===== src/rtl/bounce_sprite.sv =====
// Bouncing square sprite overlay for a VGA pixel stream. Motion and wall
// bounces update once per frame, and the pixel path is registered with one cycle of latency.
module bounce_sprite #(
    parameter int         H_ACTIVE = 640,
    parameter int         V_ACTIVE = 480,
    parameter int         SPR_W    = 32,
    parameter int         SPR_H    = 32,
    parameter int         SPEED    = 2,
    parameter logic [7:0] BG_COLOR = 8'h03
) (
    input  logic       vgaclk,
    input  logic       rst,
    input  logic [9:0] hc,
    input  logic [9:0] vc,
    input  logic       pause,
    output logic [7:0] color,
    output logic       de,
    output logic [7:0] bounce_cnt,
    output logic       corner_hit
);
    localparam logic [10:0] X_MAX = 11'(H_ACTIVE - SPR_W);
    localparam logic [10:0] Y_MAX = 11'(V_ACTIVE - SPR_H);
    localparam logic [10:0] STEP  = 11'(SPEED);

    logic [9:0] r_x, r_y;
    logic       r_dx, r_dy;
    logic [1:0] r_pal;
    logic [7:0] r_bounce_cnt;
    logic       r_corner;
    logic [7:0] r_color;
    logic       r_de;

    logic        w_frame_tick;
    logic        w_move;
    logic [10:0] w_x_sum, w_y_sum;
    logic [9:0]  w_x_nxt, w_y_nxt;
    logic        w_dx_nxt, w_dy_nxt;
    logic        w_xb, w_yb;
    logic        w_active, w_in_spr;
    logic [7:0]  w_spr_color;

    assign w_frame_tick = (hc == 10'd0) && (vc == 10'(V_ACTIVE));
    assign w_move       = w_frame_tick && !pause;

    // 11-bit sums so a step past the far wall clamps instead of wrapping
    assign w_x_sum = {1'b0, r_x} + STEP;
    assign w_y_sum = {1'b0, r_y} + STEP;

    always_comb begin
        w_x_nxt  = r_x;
        w_dx_nxt = r_dx;
        w_xb     = 1'b0;
        if (r_dx) begin
            if (w_x_sum >= X_MAX) begin
                w_x_nxt  = X_MAX[9:0];
                w_dx_nxt = 1'b0;
                w_xb     = 1'b1;
            end else begin
                w_x_nxt = w_x_sum[9:0];
            end
        end else begin
            if ({1'b0, r_x} <= STEP) begin
                w_x_nxt  = 10'd0;
                w_dx_nxt = 1'b1;
                w_xb     = 1'b1;
            end else begin
                w_x_nxt = r_x - STEP[9:0];
            end
        end
    end

    always_comb begin
        w_y_nxt  = r_y;
        w_dy_nxt = r_dy;
        w_yb     = 1'b0;
        if (r_dy) begin
            if (w_y_sum >= Y_MAX) begin
                w_y_nxt  = Y_MAX[9:0];
                w_dy_nxt = 1'b0;
                w_yb     = 1'b1;
            end else begin
                w_y_nxt = w_y_sum[9:0];
            end
        end else begin
            if ({1'b0, r_y} <= STEP) begin
                w_y_nxt  = 10'd0;
                w_dy_nxt = 1'b1;
                w_yb     = 1'b1;
            end else begin
                w_y_nxt = r_y - STEP[9:0];
            end
        end
    end

    always_ff @(posedge vgaclk) begin
        if (rst) begin
            r_x          <= '0;
            r_y          <= '0;
            r_dx         <= 1'b1;
            r_dy         <= 1'b1;
            r_pal        <= '0;
            r_bounce_cnt <= '0;
            r_corner     <= 1'b0;
        end else begin
            r_corner <= w_move && w_xb && w_yb;
            if (w_move) begin
                r_x  <= w_x_nxt;
                r_y  <= w_y_nxt;
                r_dx <= w_dx_nxt;
                r_dy <= w_dy_nxt;
                if (w_xb || w_yb) begin
                    r_bounce_cnt <= r_bounce_cnt + 8'd1;
                    r_pal        <= r_pal + 2'd1;
                end
            end
        end
    end

    // Compare in 11 bits so out-of-range counts (up to 1023) fall cleanly into blanking
    assign w_active = ({1'b0, hc} < 11'(H_ACTIVE)) && ({1'b0, vc} < 11'(V_ACTIVE));
    assign w_in_spr = (hc >= r_x) && ({1'b0, hc} < {1'b0, r_x} + 11'(SPR_W)) &&
                      (vc >= r_y) && ({1'b0, vc} < {1'b0, r_y} + 11'(SPR_H));

    always_comb begin
        case (r_pal)
            2'd0:    w_spr_color = 8'hE0;
            2'd1:    w_spr_color = 8'h1C;
            2'd2:    w_spr_color = 8'hFC;
            default: w_spr_color = 8'hFF;
        endcase
    end

    always_ff @(posedge vgaclk) begin
        if (rst) begin
            r_color <= 8'h00;
            r_de    <= 1'b0;
        end else begin
            r_de    <= w_active;
            r_color <= !w_active ? 8'h00 : (w_in_spr ? w_spr_color : BG_COLOR);
        end
    end

    assign color      = r_color;
    assign de         = r_de;
    assign bounce_cnt = r_bounce_cnt;
    assign corner_hit = r_corner;
endmodule


===== config.mk =====
export PLATFORM = ihp-sg13g2
export DESIGN_NAME = bounce_sprite
export DESIGN_NICKNAME = d
export VERILOG_FILES = /design/src/rtl/bounce_sprite.sv
export SDC_FILE = /design/constraint.sdc
export NUM_CORES = 1
export LEC_CHECK = 0
export ABC_CLOCK_PERIOD_IN_PS = 1600
export BUFFER_PORTS_ARGS = -buffer_cell sg13g2_buf_4
export CAP_MARGIN = 20
export CELL_PAD_IN_SITES_DETAIL_PLACEMENT = 1
export CELL_PAD_IN_SITES_GLOBAL_PLACEMENT = 1
export CORE_MARGIN = 22
export CORE_UTILIZATION = 45
export DETAILED_ROUTE_END_ITERATION = 16
export PLACE_DENSITY_LB_ADDON = 0.1
export SLEW_MARGIN = 20
export SYNTH_ARGS = -nofsm -noshare
export SYNTH_HDL_FRONTEND = slang
export SYNTH_SLANG_ARGS = --single-unit

===== constraint.sdc =====
create_clock -name vgaclk -period 1.6 [get_ports vgaclk]
set_input_delay 0 -clock vgaclk [delete_from_list [all_inputs] [get_ports vgaclk]]
set_output_delay 0 -clock vgaclk [all_outputs]
set_load 0.01 [all_outputs]

===== ihp-sg13g2_excerpts/config.mk =====
# Some lines of ihp-sg13g2/config.mk
# The design's config.mk overrides what is set with ?=.
export DONT_USE_CELLS += \
sg13g2_lgcp_1 \
sg13g2_sighold \
sg13g2_slgcp_1 \
sg13g2_dfrbp_2
export MIN_ROUTING_LAYER    ?= Metal2
export MAX_ROUTING_LAYER    ?= Metal5

===== ihp-sg13g2_excerpts/tech.lef =====
# Some lines of ihp-sg13g2/lef/sg13g2_tech.lef
LAYER Metal1
  TYPE ROUTING ;
  DIRECTION HORIZONTAL ;
  PITCH 0.42 ;
  WIDTH 0.16 ;
END Metal1
LAYER Metal2
  TYPE ROUTING ;
  DIRECTION VERTICAL ;
  PITCH 0.48 ;
  WIDTH 0.20 ;
END Metal2
LAYER Metal3
  TYPE ROUTING ;
  DIRECTION HORIZONTAL ;
  PITCH 0.42 ;
  WIDTH 0.20 ;
END Metal3
LAYER Metal4
  TYPE ROUTING ;
  DIRECTION VERTICAL ;
  PITCH 0.48 ;
  WIDTH 0.20 ;
END Metal4
LAYER Metal5
  TYPE ROUTING ;
  DIRECTION HORIZONTAL ;
  PITCH 0.42 ;
  WIDTH 0.20 ;
END Metal5
# Some lines of ihp-sg13g2/lef/sg13g2_stdcell.lef
SITE CoreSite
  CLASS CORE ;
  SIZE 0.48 BY 3.78 ;
END CoreSite

===== ihp-sg13g2_excerpts/setRC.tcl =====
# Some lines of ihp-sg13g2/setRC.tcl
# Resistance in kohm and capacitance in pF, per um of wire. Final timing uses extracted values instead.
set_layer_rc -layer Metal2 -resistance 2.53519E-03 -capacitance 1.69121E-04
set_layer_rc -layer Metal3 -resistance 1.54329E-03 -capacitance 1.82832E-04
set_layer_rc -layer Metal4 -resistance 6.31424E-04 -capacitance 1.66454E-04
set_layer_rc -layer Metal5 -resistance 6.84051E-04 -capacitance 8.57431E-05
set_wire_rc -signal -resistance 2.07259E-03 -capacitance 1.73072E-04
set_wire_rc -clock -resistance 2.48603E-03 -capacitance 1.44812E-04

===== ihp-sg13g2_excerpts/cells.lib =====
/* Parts of the Liberty data used for synthesis and timing (excerpt, values as in the source). It
   holds, for a selection of cell families, the type with the most instances after synthesis of run
   1. Some cells of the worst setup path after synthesis of run 1 are included. Delay tables are
   given for some arcs of that path. The other tables are samples, cut to their first index points.
   Everything else is left out. */
/* ihp-sg13g2/lib/sg13g2_stdcell_typ_1p20V_25C.lib */
library (sg13g2_stdcell_typ_1p20V_25C) {
  delay_model : table_lookup;
  capacitive_load_unit (1,pf);
  leakage_power_unit : "1pW";
  time_unit : "1ns";
  voltage_unit : "1V";
  input_threshold_pct_fall : 50;
  input_threshold_pct_rise : 50;
  nom_temperature : 25;
  nom_voltage : 1.2;
  output_threshold_pct_fall : 50;
  output_threshold_pct_rise : 50;
  slew_lower_threshold_pct_fall : 20;
  slew_lower_threshold_pct_rise : 20;
  slew_upper_threshold_pct_fall : 80;
  slew_upper_threshold_pct_rise : 80;
  operating_conditions (sg13g2_stdcell_typ_1p20V_25C) {
    process : 1;
    temperature : 25;
    voltage : 1.2;
  }
  power_lut_template (POWER_7x7ds1) {
    variable_1 : input_transition_time;
    variable_2 : total_output_net_capacitance;
  }
  lu_table_template (TIMING_DELAY_7x7ds1) {
    variable_1 : input_net_transition;
    variable_2 : total_output_net_capacitance;
  }
  cell (sg13g2_a21oi_1) {
    area : 9.072;
    cell_leakage_power : 114.477;
    pin (Y) {
      direction : "output";
      function : "!((A1*A2)+B1)";
      max_capacitance : 0.3;
      internal_power () {
        related_pin : "B1";
        rise_power (POWER_7x7ds1) {
          index_1 ("0.0186, 0.0966");
          index_2 ("0.001, 0.0234");
          values ( \
            "0.00220478, 0.00264468", \
            "0.00214634, 0.00240001" \
          );
        }
      }
    }
    pin (A1) {
      direction : "input";
      capacitance : 0.00301392;
      rise_capacitance : 0.00298592;
      fall_capacitance : 0.00304192;
    }
    pin (A2) {
      direction : "input";
      capacitance : 0.00304949;
      rise_capacitance : 0.00309582;
      fall_capacitance : 0.00300316;
    }
    pin (B1) {
      direction : "input";
      capacitance : 0.00287829;
      rise_capacitance : 0.0029488;
      fall_capacitance : 0.00280779;
    }
  }
  cell (sg13g2_nor2_1) {
    area : 7.2576;
    cell_leakage_power : 82.9235;
    pin (Y) {
      direction : "output";
      function : "!(A+B)";
      max_capacitance : 0.3;
      timing () {
        related_pin : "B";
        timing_sense : negative_unate;
        timing_type : combinational;
        cell_fall (TIMING_DELAY_7x7ds1) {
          index_1 ("0.0186, 0.0966, 0.174, 0.3294, 0.6408, 1.263, 2.5074");
          index_2 ("0.001, 0.0234, 0.039, 0.0648, 0.108, 0.18, 0.3");
          values ( \
            "0.0219387, 0.0737406, 0.108211, 0.165142, 0.260506, 0.419373, 0.68405", \
            "0.0431965, 0.119781, 0.157191, 0.215366, 0.310773, 0.469518, 0.734276", \
            "0.0545436, 0.154157, 0.198188, 0.261703, 0.359724, 0.518755, 0.783124", \
            "0.0688692, 0.205559, 0.262306, 0.339533, 0.449556, 0.615191, 0.880689", \
            "0.0873237, 0.280785, 0.358076, 0.459941, 0.597672, 0.790102, 1.0737", \
            "0.10902, 0.384406, 0.495475, 0.63532, 0.822689, 1.06863, 1.40788", \
            "0.131103, 0.515321, 0.67762, 0.882984, 1.14255, 1.48329, 1.92656" \
          );
        }
      }
    }
    pin (A) {
      direction : "input";
      capacitance : 0.00304068;
      rise_capacitance : 0.00301218;
      fall_capacitance : 0.00306918;
    }
    pin (B) {
      direction : "input";
      capacitance : 0.00291906;
      rise_capacitance : 0.00299277;
      fall_capacitance : 0.00284534;
    }
  }
  cell (sg13g2_o21ai_1) {
    area : 9.072;
    cell_leakage_power : 126.64;
    pin (Y) {
      direction : "output";
      function : "!((A1+A2)*B1)";
      max_capacitance : 0.3;
      internal_power () {
        related_pin : "B1";
        rise_power (POWER_7x7ds1) {
          index_1 ("0.0186, 0.0966");
          index_2 ("0.001, 0.0234");
          values ( \
            "0.00172614, 0.00224959", \
            "0.00156982, 0.00200902" \
          );
        }
      }
    }
    pin (A1) {
      direction : "input";
      capacitance : 0.00337155;
      rise_capacitance : 0.00346418;
      fall_capacitance : 0.00327892;
    }
    pin (A2) {
      direction : "input";
      capacitance : 0.0033406;
      rise_capacitance : 0.00352754;
      fall_capacitance : 0.00315366;
    }
    pin (B1) {
      direction : "input";
      capacitance : 0.00320963;
      rise_capacitance : 0.00329962;
      fall_capacitance : 0.00311964;
    }
  }
  cell (sg13g2_or2_1) {
    area : 9.072;
    pin (X) {
      direction : "output";
      function : "(A+B)";
      max_capacitance : 0.3;
      timing () {
        related_pin : "A";
        timing_sense : positive_unate;
        timing_type : combinational;
        cell_fall (TIMING_DELAY_7x7ds1) {
          index_1 ("0.0186, 0.0966, 0.174, 0.3294, 0.6408, 1.263, 2.5074");
          index_2 ("0.001, 0.0234, 0.039, 0.0648, 0.108, 0.18, 0.3");
          values ( \
            "0.0927283, 0.157376, 0.193404, 0.251186, 0.347438, 0.507274, 0.773598", \
            "0.122088, 0.187558, 0.223618, 0.281505, 0.377676, 0.537585, 0.803749", \
            "0.142595, 0.209748, 0.246085, 0.304107, 0.400403, 0.56034, 0.826462", \
            "0.172335, 0.242905, 0.279786, 0.338107, 0.434607, 0.594686, 0.861024", \
            "0.213307, 0.291009, 0.328787, 0.387454, 0.484162, 0.64445, 0.910705", \
            "0.26711, 0.357022, 0.396859, 0.456482, 0.553222, 0.713341, 0.979829", \
            "0.336375, 0.446058, 0.490839, 0.553883, 0.653295, 0.813734, 1.08136" \
          );
        }
      }
    }
    pin (A) {
      direction : "input";
      capacitance : 0.00246875;
      rise_capacitance : 0.0024593;
      fall_capacitance : 0.00247819;
    }
    pin (B) {
      direction : "input";
      capacitance : 0.00229712;
      rise_capacitance : 0.00234896;
      fall_capacitance : 0.00224527;
    }
  }
}

# ---- Use of the excerpt's cells after synthesis of run 1
# cell_type n area_um2
set synth_cell_usage {}
lappend synth_cell_usage {o21ai_1 45 408.2}
lappend synth_cell_usage {a21oi_1 44 399.2}
lappend synth_cell_usage {nor2_1 41 297.6}
lappend synth_cell_usage {or2_1 7 63.5}
lappend synth_cell_usage {{other types (31)} 301 4397.6}
lappend synth_cell_usage {{all cells} 438 5566.1}

# ---- Cell delays on the worst setup path before layout of run 1
# No wires, ideal clock.
dict set report synth_launch {
  kind {register to register}
  launch_clk_at_ns 0.0000
}
# cell_type arc edges in_slew_ns fanout load_pF arc_delay_ns
set synth_arcs {}
lappend synth_arcs {dfrbpq_1 CLK->Q rise->fall 0.0000 1 0.0036 0.1515}
lappend synth_arcs {buf_4 A->X fall->fall 0.0218 10 0.0286 0.0831}
lappend synth_arcs {or2_1 A->X fall->fall 0.0366 2 0.0082 0.1204}
lappend synth_arcs {nor4_2 C->Y fall->rise 0.0432 3 0.0089 0.1468}
lappend synth_arcs {a21o_2 A2->X rise->rise 0.1389 1 0.0087 0.1514}
lappend synth_arcs {buf_8 A->X rise->rise 0.0382 7 0.0220 0.0736}
lappend synth_arcs {a22oi_1 B2->Y rise->fall 0.0254 1 0.0036 0.0476}
lappend synth_arcs {buf_4 A->X fall->fall 0.0597 9 0.0373 0.1075}
lappend synth_arcs {nor4_2 C->Y fall->rise 0.0438 1 0.0051 0.1239}
lappend synth_arcs {xnor2_1 B->Y rise->rise 0.1160 1 0.0030 0.1118}
lappend synth_arcs {nor2_1 B->Y rise->fall 0.0710 1 0.0014 0.0375}
dict set report synth_path_end {
  arrival_ns 1.1551
  required_time_ns 1.4762
  slack_ns 0.3211
}

==> key figures, run 1 <==
Critical path
  – Worst setup endpoint: color[6]
  – Worst R2R Setup Slack: 0.1 ns
  – Critical path launch point type: flop
  – WP data arrival: 1.62 ns
  – Reg2reg end: color[6]
  – R2R depth: 8
  – RR Startpoint: r_x[5]
  – CP Data Required Time: 1.72 ns
  – Critical path type: reg2reg
  – Crit path launch: r_x[5]
  – CP max FO: 7
  – Worst setup EP type: flop

Power
  – Power Density: 272 nW/µm²
  – Maximum VDD drop: 2.99 mV
  – Leak: around 320 nW

Global route
  – Antenna violations before repair: 0
  – Gr ovfl total: 0
  – Vias in the first global route: between 3000 and 4000
  – Total GRT Usage: 7.64%
  – First-pass GRT wire length: 21200 µm
  – Largest net degree at the start of global routing: 9

Logic synthesis
  – YS warnings: 1
  – Compound-Gate Fraction of Synth Area: a little under a quarter
  – Sequential area share after synthesis: 30.8%
  – Syn Inst Count: 438
  – Seq cells post-synth: 35
  – Mux cell area share after synthesis: 1.34%
  – Post-synthesis xor/xnor area fraction: 3.65%
  – Largest family of logic cells by synthesized area: simple AND/OR/NAND/NOR gates
  – Mean post-synth cell area: 12.7 µm²
  – Simple-gate area share of the yosys netlist: 30.4%
  – Post-Syn Area: 5570 µm²
  – Post-synth cell types: 35

STA
  – Part of the cycle the worst path needs: 93.8%
  – Number of setup violations in the final report: 0
  – Tmin final: roughly 1.5 ns
  – Max-slew headroom: 87.1%
  – Fin. Hold Viols: 0
  – Pins Over Slew Limit: 0
  – Post-Route Setup TNS: 0 ns
  – FMAX: about 670 MHz
  – Slew @ Worst Pin: 0.323 ns
  – Setup Skew: 0.00858 ns
  – Pins over their fanout limit: 0

Die
  – I/O pin cnt: 41
  – Floorplan row count: 29
  – DIE HEIGHT: 155 µm
  – DIE AREA: 24100 µm²
  – Initial Utilization: around 46%
  – CORE AREA: 12200 µm²
  – Die width: 155 µm
  – Tapcells: 0

Detailed routing
  – DRT Wirelength: roughly 13000 µm
  – Metal2 wire length: roughly 7600 µm
  – Metal3 routed WL: ~5400 µm
  – Drt pass-1 iters: 4
  – Top sig layer: Metal5
  – Routed Antenna Nets: 0
  – Drt via density: roughly 6
  – Metal4 wire len: around 350 µm
  – Routed WL per cell: roughly 25 µm
  – Drc violations: 0
  – Initial DRC count: 170
  – DR vias: approximately 3300

Min path
  – Hold depth: 4
  – Min-delay worst type: in2reg

Job
  – MaxCap Viol Count: 0

Finish
  – Ratio of cells with drive above 1 in the final layout: 12.7%
  – Diode count: 0
  – FF+latch area: around 1700 µm²
  – Post-layout nets: 547
  – Final cell utilization of the core: 53.5%
  – Fillers: 927
  – Footprint of the multi-input gates: 3260 µm²
  – Area Overhead vs Synth: 16.8%

Clock tree
  – CTS tree: built
  – # Post-CTS Setup Buffers: 0
  – Clock root cell: buf_4
  – H-tree levels: 3
  – CTS clk-pin slew, worst paths: 0.05 ns
  – TritonCTS Buffers: 9
  – Clock sinks: 35
  – Clock Latency Late Sink: 0.23 ns
  – Max Buffers Root-to-Sink: 2

Placement
  – HPWL Detailed: 10800 µm
  – Input/output buffers: 40
  – Gp weighted congestion: between 0.4 and 0.5

Status
  – Run status: finished clean
-- cell usage in the layout, fill, tap and decap left out, drive strengths merged --
cell,n
buf,96
o21ai,45
a21oi,44
nor2,43
inv,36
dfrbpq,35
tiehi,35
nand2,29
nand2b,22
a221oi,17
nor3,15
nor2b,14
nor4,14
a22oi,13
nand3,13
xnor2,12
nand4,8
or2,7
and2,6
a21o,6
and4,4
nand3b,3
xor2,2
and3,2
or4,2
mux2,2
mux4,1
dlygate4sd3,1
-- report_power, final --
group	switching [W]	internal [W]
clock	0.000244	0.000216
sequential	0.00000332	0.00118
combinational	0.0000705	0.0000538
total	0.000318	0.00145
-- synthesized netlist by cell type, drive strengths merged --
cell type / instances / area [µm²]
a22oi: 13 / 141
mux2: 2 / 36.3
and2: 6 / 54.4
a21oi: 44 / 399
o21ai: 45 / 408
and3: 2 / 25.4
or4: 2 / 29.0
dfrbpq: 35 / 1710
mux4: 1 / 38.1
nand3b: 3 / 38.1
nor2b: 14 / 131
a221oi: 17 / 247
and4: 4 / 58.1
nand3: 13 / 118
tiehi: 1 / 7.26
a21o: 6 / 78.0
nor3: 15 / 143
nand2: 29 / 210
nor4: 14 / 218
nor2: 43 / 319
buf: 47 / 430
nand2b: 22 / 200
xor2: 2 / 29.0
xnor2: 12 / 174
nand4: 8 / 87.1
inv: 31 / 169
or2: 7 / 63.5
-- layout make-up --
| type | instances | share of cell area, % |
|---|---|---|
| clock buffers | 9 | 2.01 |
| clock inverters | 5 | 0.419 |
| inverters | 31 | 2.60 |
| multi-input cells | 324 | 50.1 |
| flip-flops and latches | 35 | 26.4 |
| tie cells | 35 | 3.91 |
| repair buffers | 88 | 14.6 |
-- cell families (layout without fill, tap and decap cells) --
family | count (synthesis) | in the layout
AND/OR/NAND/NOR | 182 | 182
AO/OA/AOI/OAI | 125 | 125
buffers and inverters | 78 | 133
flip-flops | 35 | 35
XOR/XNOR | 14 | 14
multiplexers | 3 | 3
other | 1 | 35
-- metal layers --
| layer | global-route usage, % | up-vias |
|---|---|---|
| Metal1 | - | 1692 |
| Metal5 | 0 | - |
| Metal4 | 0 | 2 |
| Metal3 | 11.0 | 65 |
| Metal2 | 20.8 | 1497 |
-- critical path: stages, from the launching register on --
cell and delay, ns:
dfrbpq_1 0.27, buf_1 0.20, xor2_1 0.14, a221oi_1 0.08, o21ai_1 0.08, a221oi_1 0.12, nor4_1 0.21, and3_1 0.18
and2_1 0.09
-- repair_timing --
action                                 CTS  global route
hold buffers                             1             0
resized for setup                        0             1
endpoints found under the hold margin    2             0
setup endpoints to repair                0             1
-- per-stage QoR --
| stage | worst slack (ns) | hold WS (ns) | std cells | total power, W | instance area, µm² |
|---|---|---|---|---|---|
| final | 0.0989 | 0.0683 | 527 | 0.00177 | 6500 |
| after global routing | -0.000813 | 0.0840 | 527 | 0.00183 | 6500 |
| after CTS | 0.101 | 0.0700 | 527 | 0.00177 | 6490 |
| after detailed placement | 0.126 | 0.163 | 512 | 0.00132 | 6320 |
| after global placement | 0.146 | 0.162 | 512 | 0.00131 | 6320 |
| after floorplan | 0.321 | 0.153 | 472 | 0.00126 | 5810 |
-- registers in the layout, indices dropped and copies added (netlist names) --
register	count
bounce_cnt	8
color	3
corner_hit	1
de	1
r_dx	1
r_dy	1
r_pal	2
r_x	9
r_y	9
-- worst min path at each step --
stage | slack [ns] | startpoint | end
after CTS | 0.07 | vc[9] | de
after floorplan | 0.15 | vc[9] | de
final | 0.07 | vc[9] | de
after detailed placement | 0.16 | rst | bounce_cnt[1]
after global routing | 0.08 | vc[9] | de
after global placement | 0.16 | rst | bounce_cnt[2]
No activity file was read; power rests on OpenSTA's default activity.
==> inputs of run 2 (changes only) <==
SETUP_SLACK_MARGIN = 0.15   (was unset)
==> run 2 against run 1 <==
Compared with the run above: clock-buffer cell count stayed put; cell count increased by 1.5%; critical path type unchanged; largest cell class unchanged; clock skew decreased by 0.00095 ns; sequential share of layout area down 0.35 points.
==> key figures, run 2 (synthesized netlist as in run 1, its figures left out) <==
Status
  – Run status: finished clean

Die
  – DIE HEIGHT: 155 µm (unchanged)
  – Floorplan row count: 29 (unchanged)
  – Tapcells: 0 (unchanged)
  – Die width: 155 µm (unchanged)
  – CORE AREA: 12200 µm² (unchanged)
  – I/O pin cnt: 41 (unchanged)
  – Initial Utilization: 45.8% (unchanged)
  – DIE AREA: 24100 µm² (unchanged)

Global route
  – Gr ovfl total: 0 (unchanged)
  – Vias in the first global route: 3360 (+0.30%)
  – Antenna violations before repair: 0 (unchanged)
  – Total GRT Usage: 7.67% (+0.033 points)
  – Largest net degree at the start of global routing: 9 (unchanged)
  – First-pass GRT wire length: 21300 µm (+0.44%)

Detailed routing
  – Metal2 wire length: 7790 µm (+2.3%)
  – Metal4 wire len: 373 µm (+6.9%)
  – DRT Wirelength: 13700 µm (+2.3%)
  – Drt via density: 6.18 (about the same)
  – Drt pass-1 iters: 4 (unchanged)
  – Routed WL per cell: 25.5 µm (+0.77%)
  – Initial DRC count: 193 (+14%)
  – Metal3 routed WL: 5460 µm (+1.7%)
  – Routed Antenna Nets: 0 (unchanged)
  – Drc violations: 0 (unchanged)
  – DR vias: 3306 (+1.5%)

STA
  – Slew @ Worst Pin: 0.329 ns (+0.00557 ns)
  – Post-Route Setup TNS: 0 ns (unchanged)
  – Number of setup violations in the final report: 0 (unchanged)
  – FMAX: 719 MHz (+7.9%)
  – Max-slew headroom: 86.9% (-0.22 points)
  – Setup Skew: 0.00763 ns (-0.000954 ns)
  – RSZ-0062 raised after global routing: true
  – Pins over their fanout limit: 0 (unchanged)
  – Fin. Hold Viols: 0 (unchanged)
  – Pins Over Slew Limit: 0 (unchanged)
  – Part of the cycle the worst path needs: 86.9% (-6.9 points)
  – Tmin final: 1.39 ns (-0.110 ns)

Finish
  – Area Overhead vs Synth: 19.2%
  – Diode count: 0 (unchanged)
  – Ratio of cells with drive above 1 in the final layout: 16.8% (+4.1 points)
  – Commonest non-fill, non-tap cell in the layout: buf_4
  – Footprint of the multi-input gates: 3270 µm² (+0.50%)
  – FF+latch area: 1730 µm² (+0.74%)
  – Post-route cell area: 6640 µm² (+2.1%)
  – Post-layout nets: 555 (+1.5%)
  – Fillers: 925 (-0.22%)
  – Commonest non-fill, non-tap cells in the layout: buf_4 (51), o21ai_1 (45), a21oi_1 (44)

Critical path
  – CP Cell Sequence: or2_1 > nor4_2 > a21o_2 > a22oi_1 > buf_8 > nor4_2 > xnor2_1 > nor2_1
  – CP max stage cell: dfrbpq_2
  – CP Data Required Time: 1.71 ns (about the same)
  – Worst setup EP type: flop
  – Most used cell, CP: nor4_2
  – Critical path launch point type: flop
  – WP data arrival: 1.50 ns (-0.12 ns)
  – Largest stage delay, worst path: 0.21 ns (-0.06 ns)
  – CP max FO: 8 (+1)
  – Critical path type: reg2reg

Clock tree
  – H-tree levels: 3 (unchanged)
  – TritonCTS Buffers: 9 (unchanged)
  – Clock root cell: buf_4
  – Max Buffers Root-to-Sink: 2 (unchanged)
  – CTS clk-pin slew, worst paths: 0.04 ns (about the same)
  – Clock sinks: 35 (unchanged)
  – CTS tree: built
  – Clock Latency Late Sink: 0.23 ns (about the same)

Power
  – Maximum VDD drop: 3.14 mV (+5.1%)
  – Power Density: 267 nW/µm² (-1.9%)
  – Leak: 315 nW (-2.3%)

Placement
  – HPWL Detailed: 10800 µm (unchanged)
  – Gp weighted congestion: 0.484 (unchanged)
  – Input/output buffers: 40 (unchanged)
  – Area after DPL: 6320 µm² (unchanged)

Job
  – MaxCap Viol Count: 0 (unchanged)

Min path
  – Min-delay worst type: in2reg
[run 2: cell count changes in the layout (fill, tap and decap cells not counted), moves of 2 or more]
cell	delta
dfrbpq_1	-7
buf_4	+2
dfrbpq_2	+7
buf_2	+10
buf_1	-5
[run 2: layer usage]
layer	global-route usage, %	vias to the layer above	share of wire (%)
Metal4	0	4	2.7
Metal1	-	1710	-
Metal5	0	-	0.24
Metal2	20.9	1521	57
Metal3	11.1	71	40
[run 2: per-stage QoR]
stage          hold slack (ns)  setup WS [ns]  util [%]  power (W)  cells
5_1_grt                 0.0838          0.101      54.6    0.00183    535
4_1_cts                 0.0700          0.145      53.7    0.00178    528
3_5_place_dp             0.163          0.126      52.0    0.00132    512
3_3_place_gp             0.162          0.146      52.0    0.00131    512
6_report                0.0777          0.209      54.6    0.00177    535
2_1_floorplan            0.153          0.321         -    0.00126    472
[run 2: layout make-up]
type | count | share of cell area (%)
clock inverter | 5 | 0.410
clock buffer | 9 | 1.97
timing repair buffer | 96 | 15.9
multi-input combinational | 324 | 49.3
sequential | 35 | 26.0
tie | 35 | 3.83
inverter | 31 | 2.54
[run 2: path summary, 6_finish.rpt]
path / slack [ns] / end / cells past startpoint / startpoint
worst min register to register: 0.33 / bounce_cnt[7] / 2 / bounce_cnt[7]
worst max register to register: 0.21 / bounce_cnt[3] / 8 / r_y[6]
worst max-delay path: 0.21 / bounce_cnt[3] / 8 / r_y[6]
worst min-delay path: 0.08 / de / 4 / vc[9]
[run 2: repair_timing]
action,CTS,global route
hold endpoints to repair,2,0
pin swaps,0,8
resized for setup,4,24
hold buffers,1,0
endpoints found under the setup margin,6,19
setup buffers,1,7
[run 2: report_power, final]
| part | switching, W | internal, W | total (W) |
|---|---|---|---|
| sequential | 0.00000343 | 0.00118 | 0.00118 |
| clock | 0.000244 | 0.000216 | 0.000460 |
| combinational | 0.0000712 | 0.0000546 | 0.000126 |
| total | 0.000319 | 0.00145 | 0.00177 |
[run 2: critical path: cells and delay by family, from the launching register on]
kind | cells | cell delay (ns)
AOI/OAI and AO/OA | 2 | 0.29
xor gates and xnor gates | 1 | 0.12
buffers and inverters | 1 | 0.13
and+or+nand+nor | 4 | 0.53
DFF | 1 | 0.21
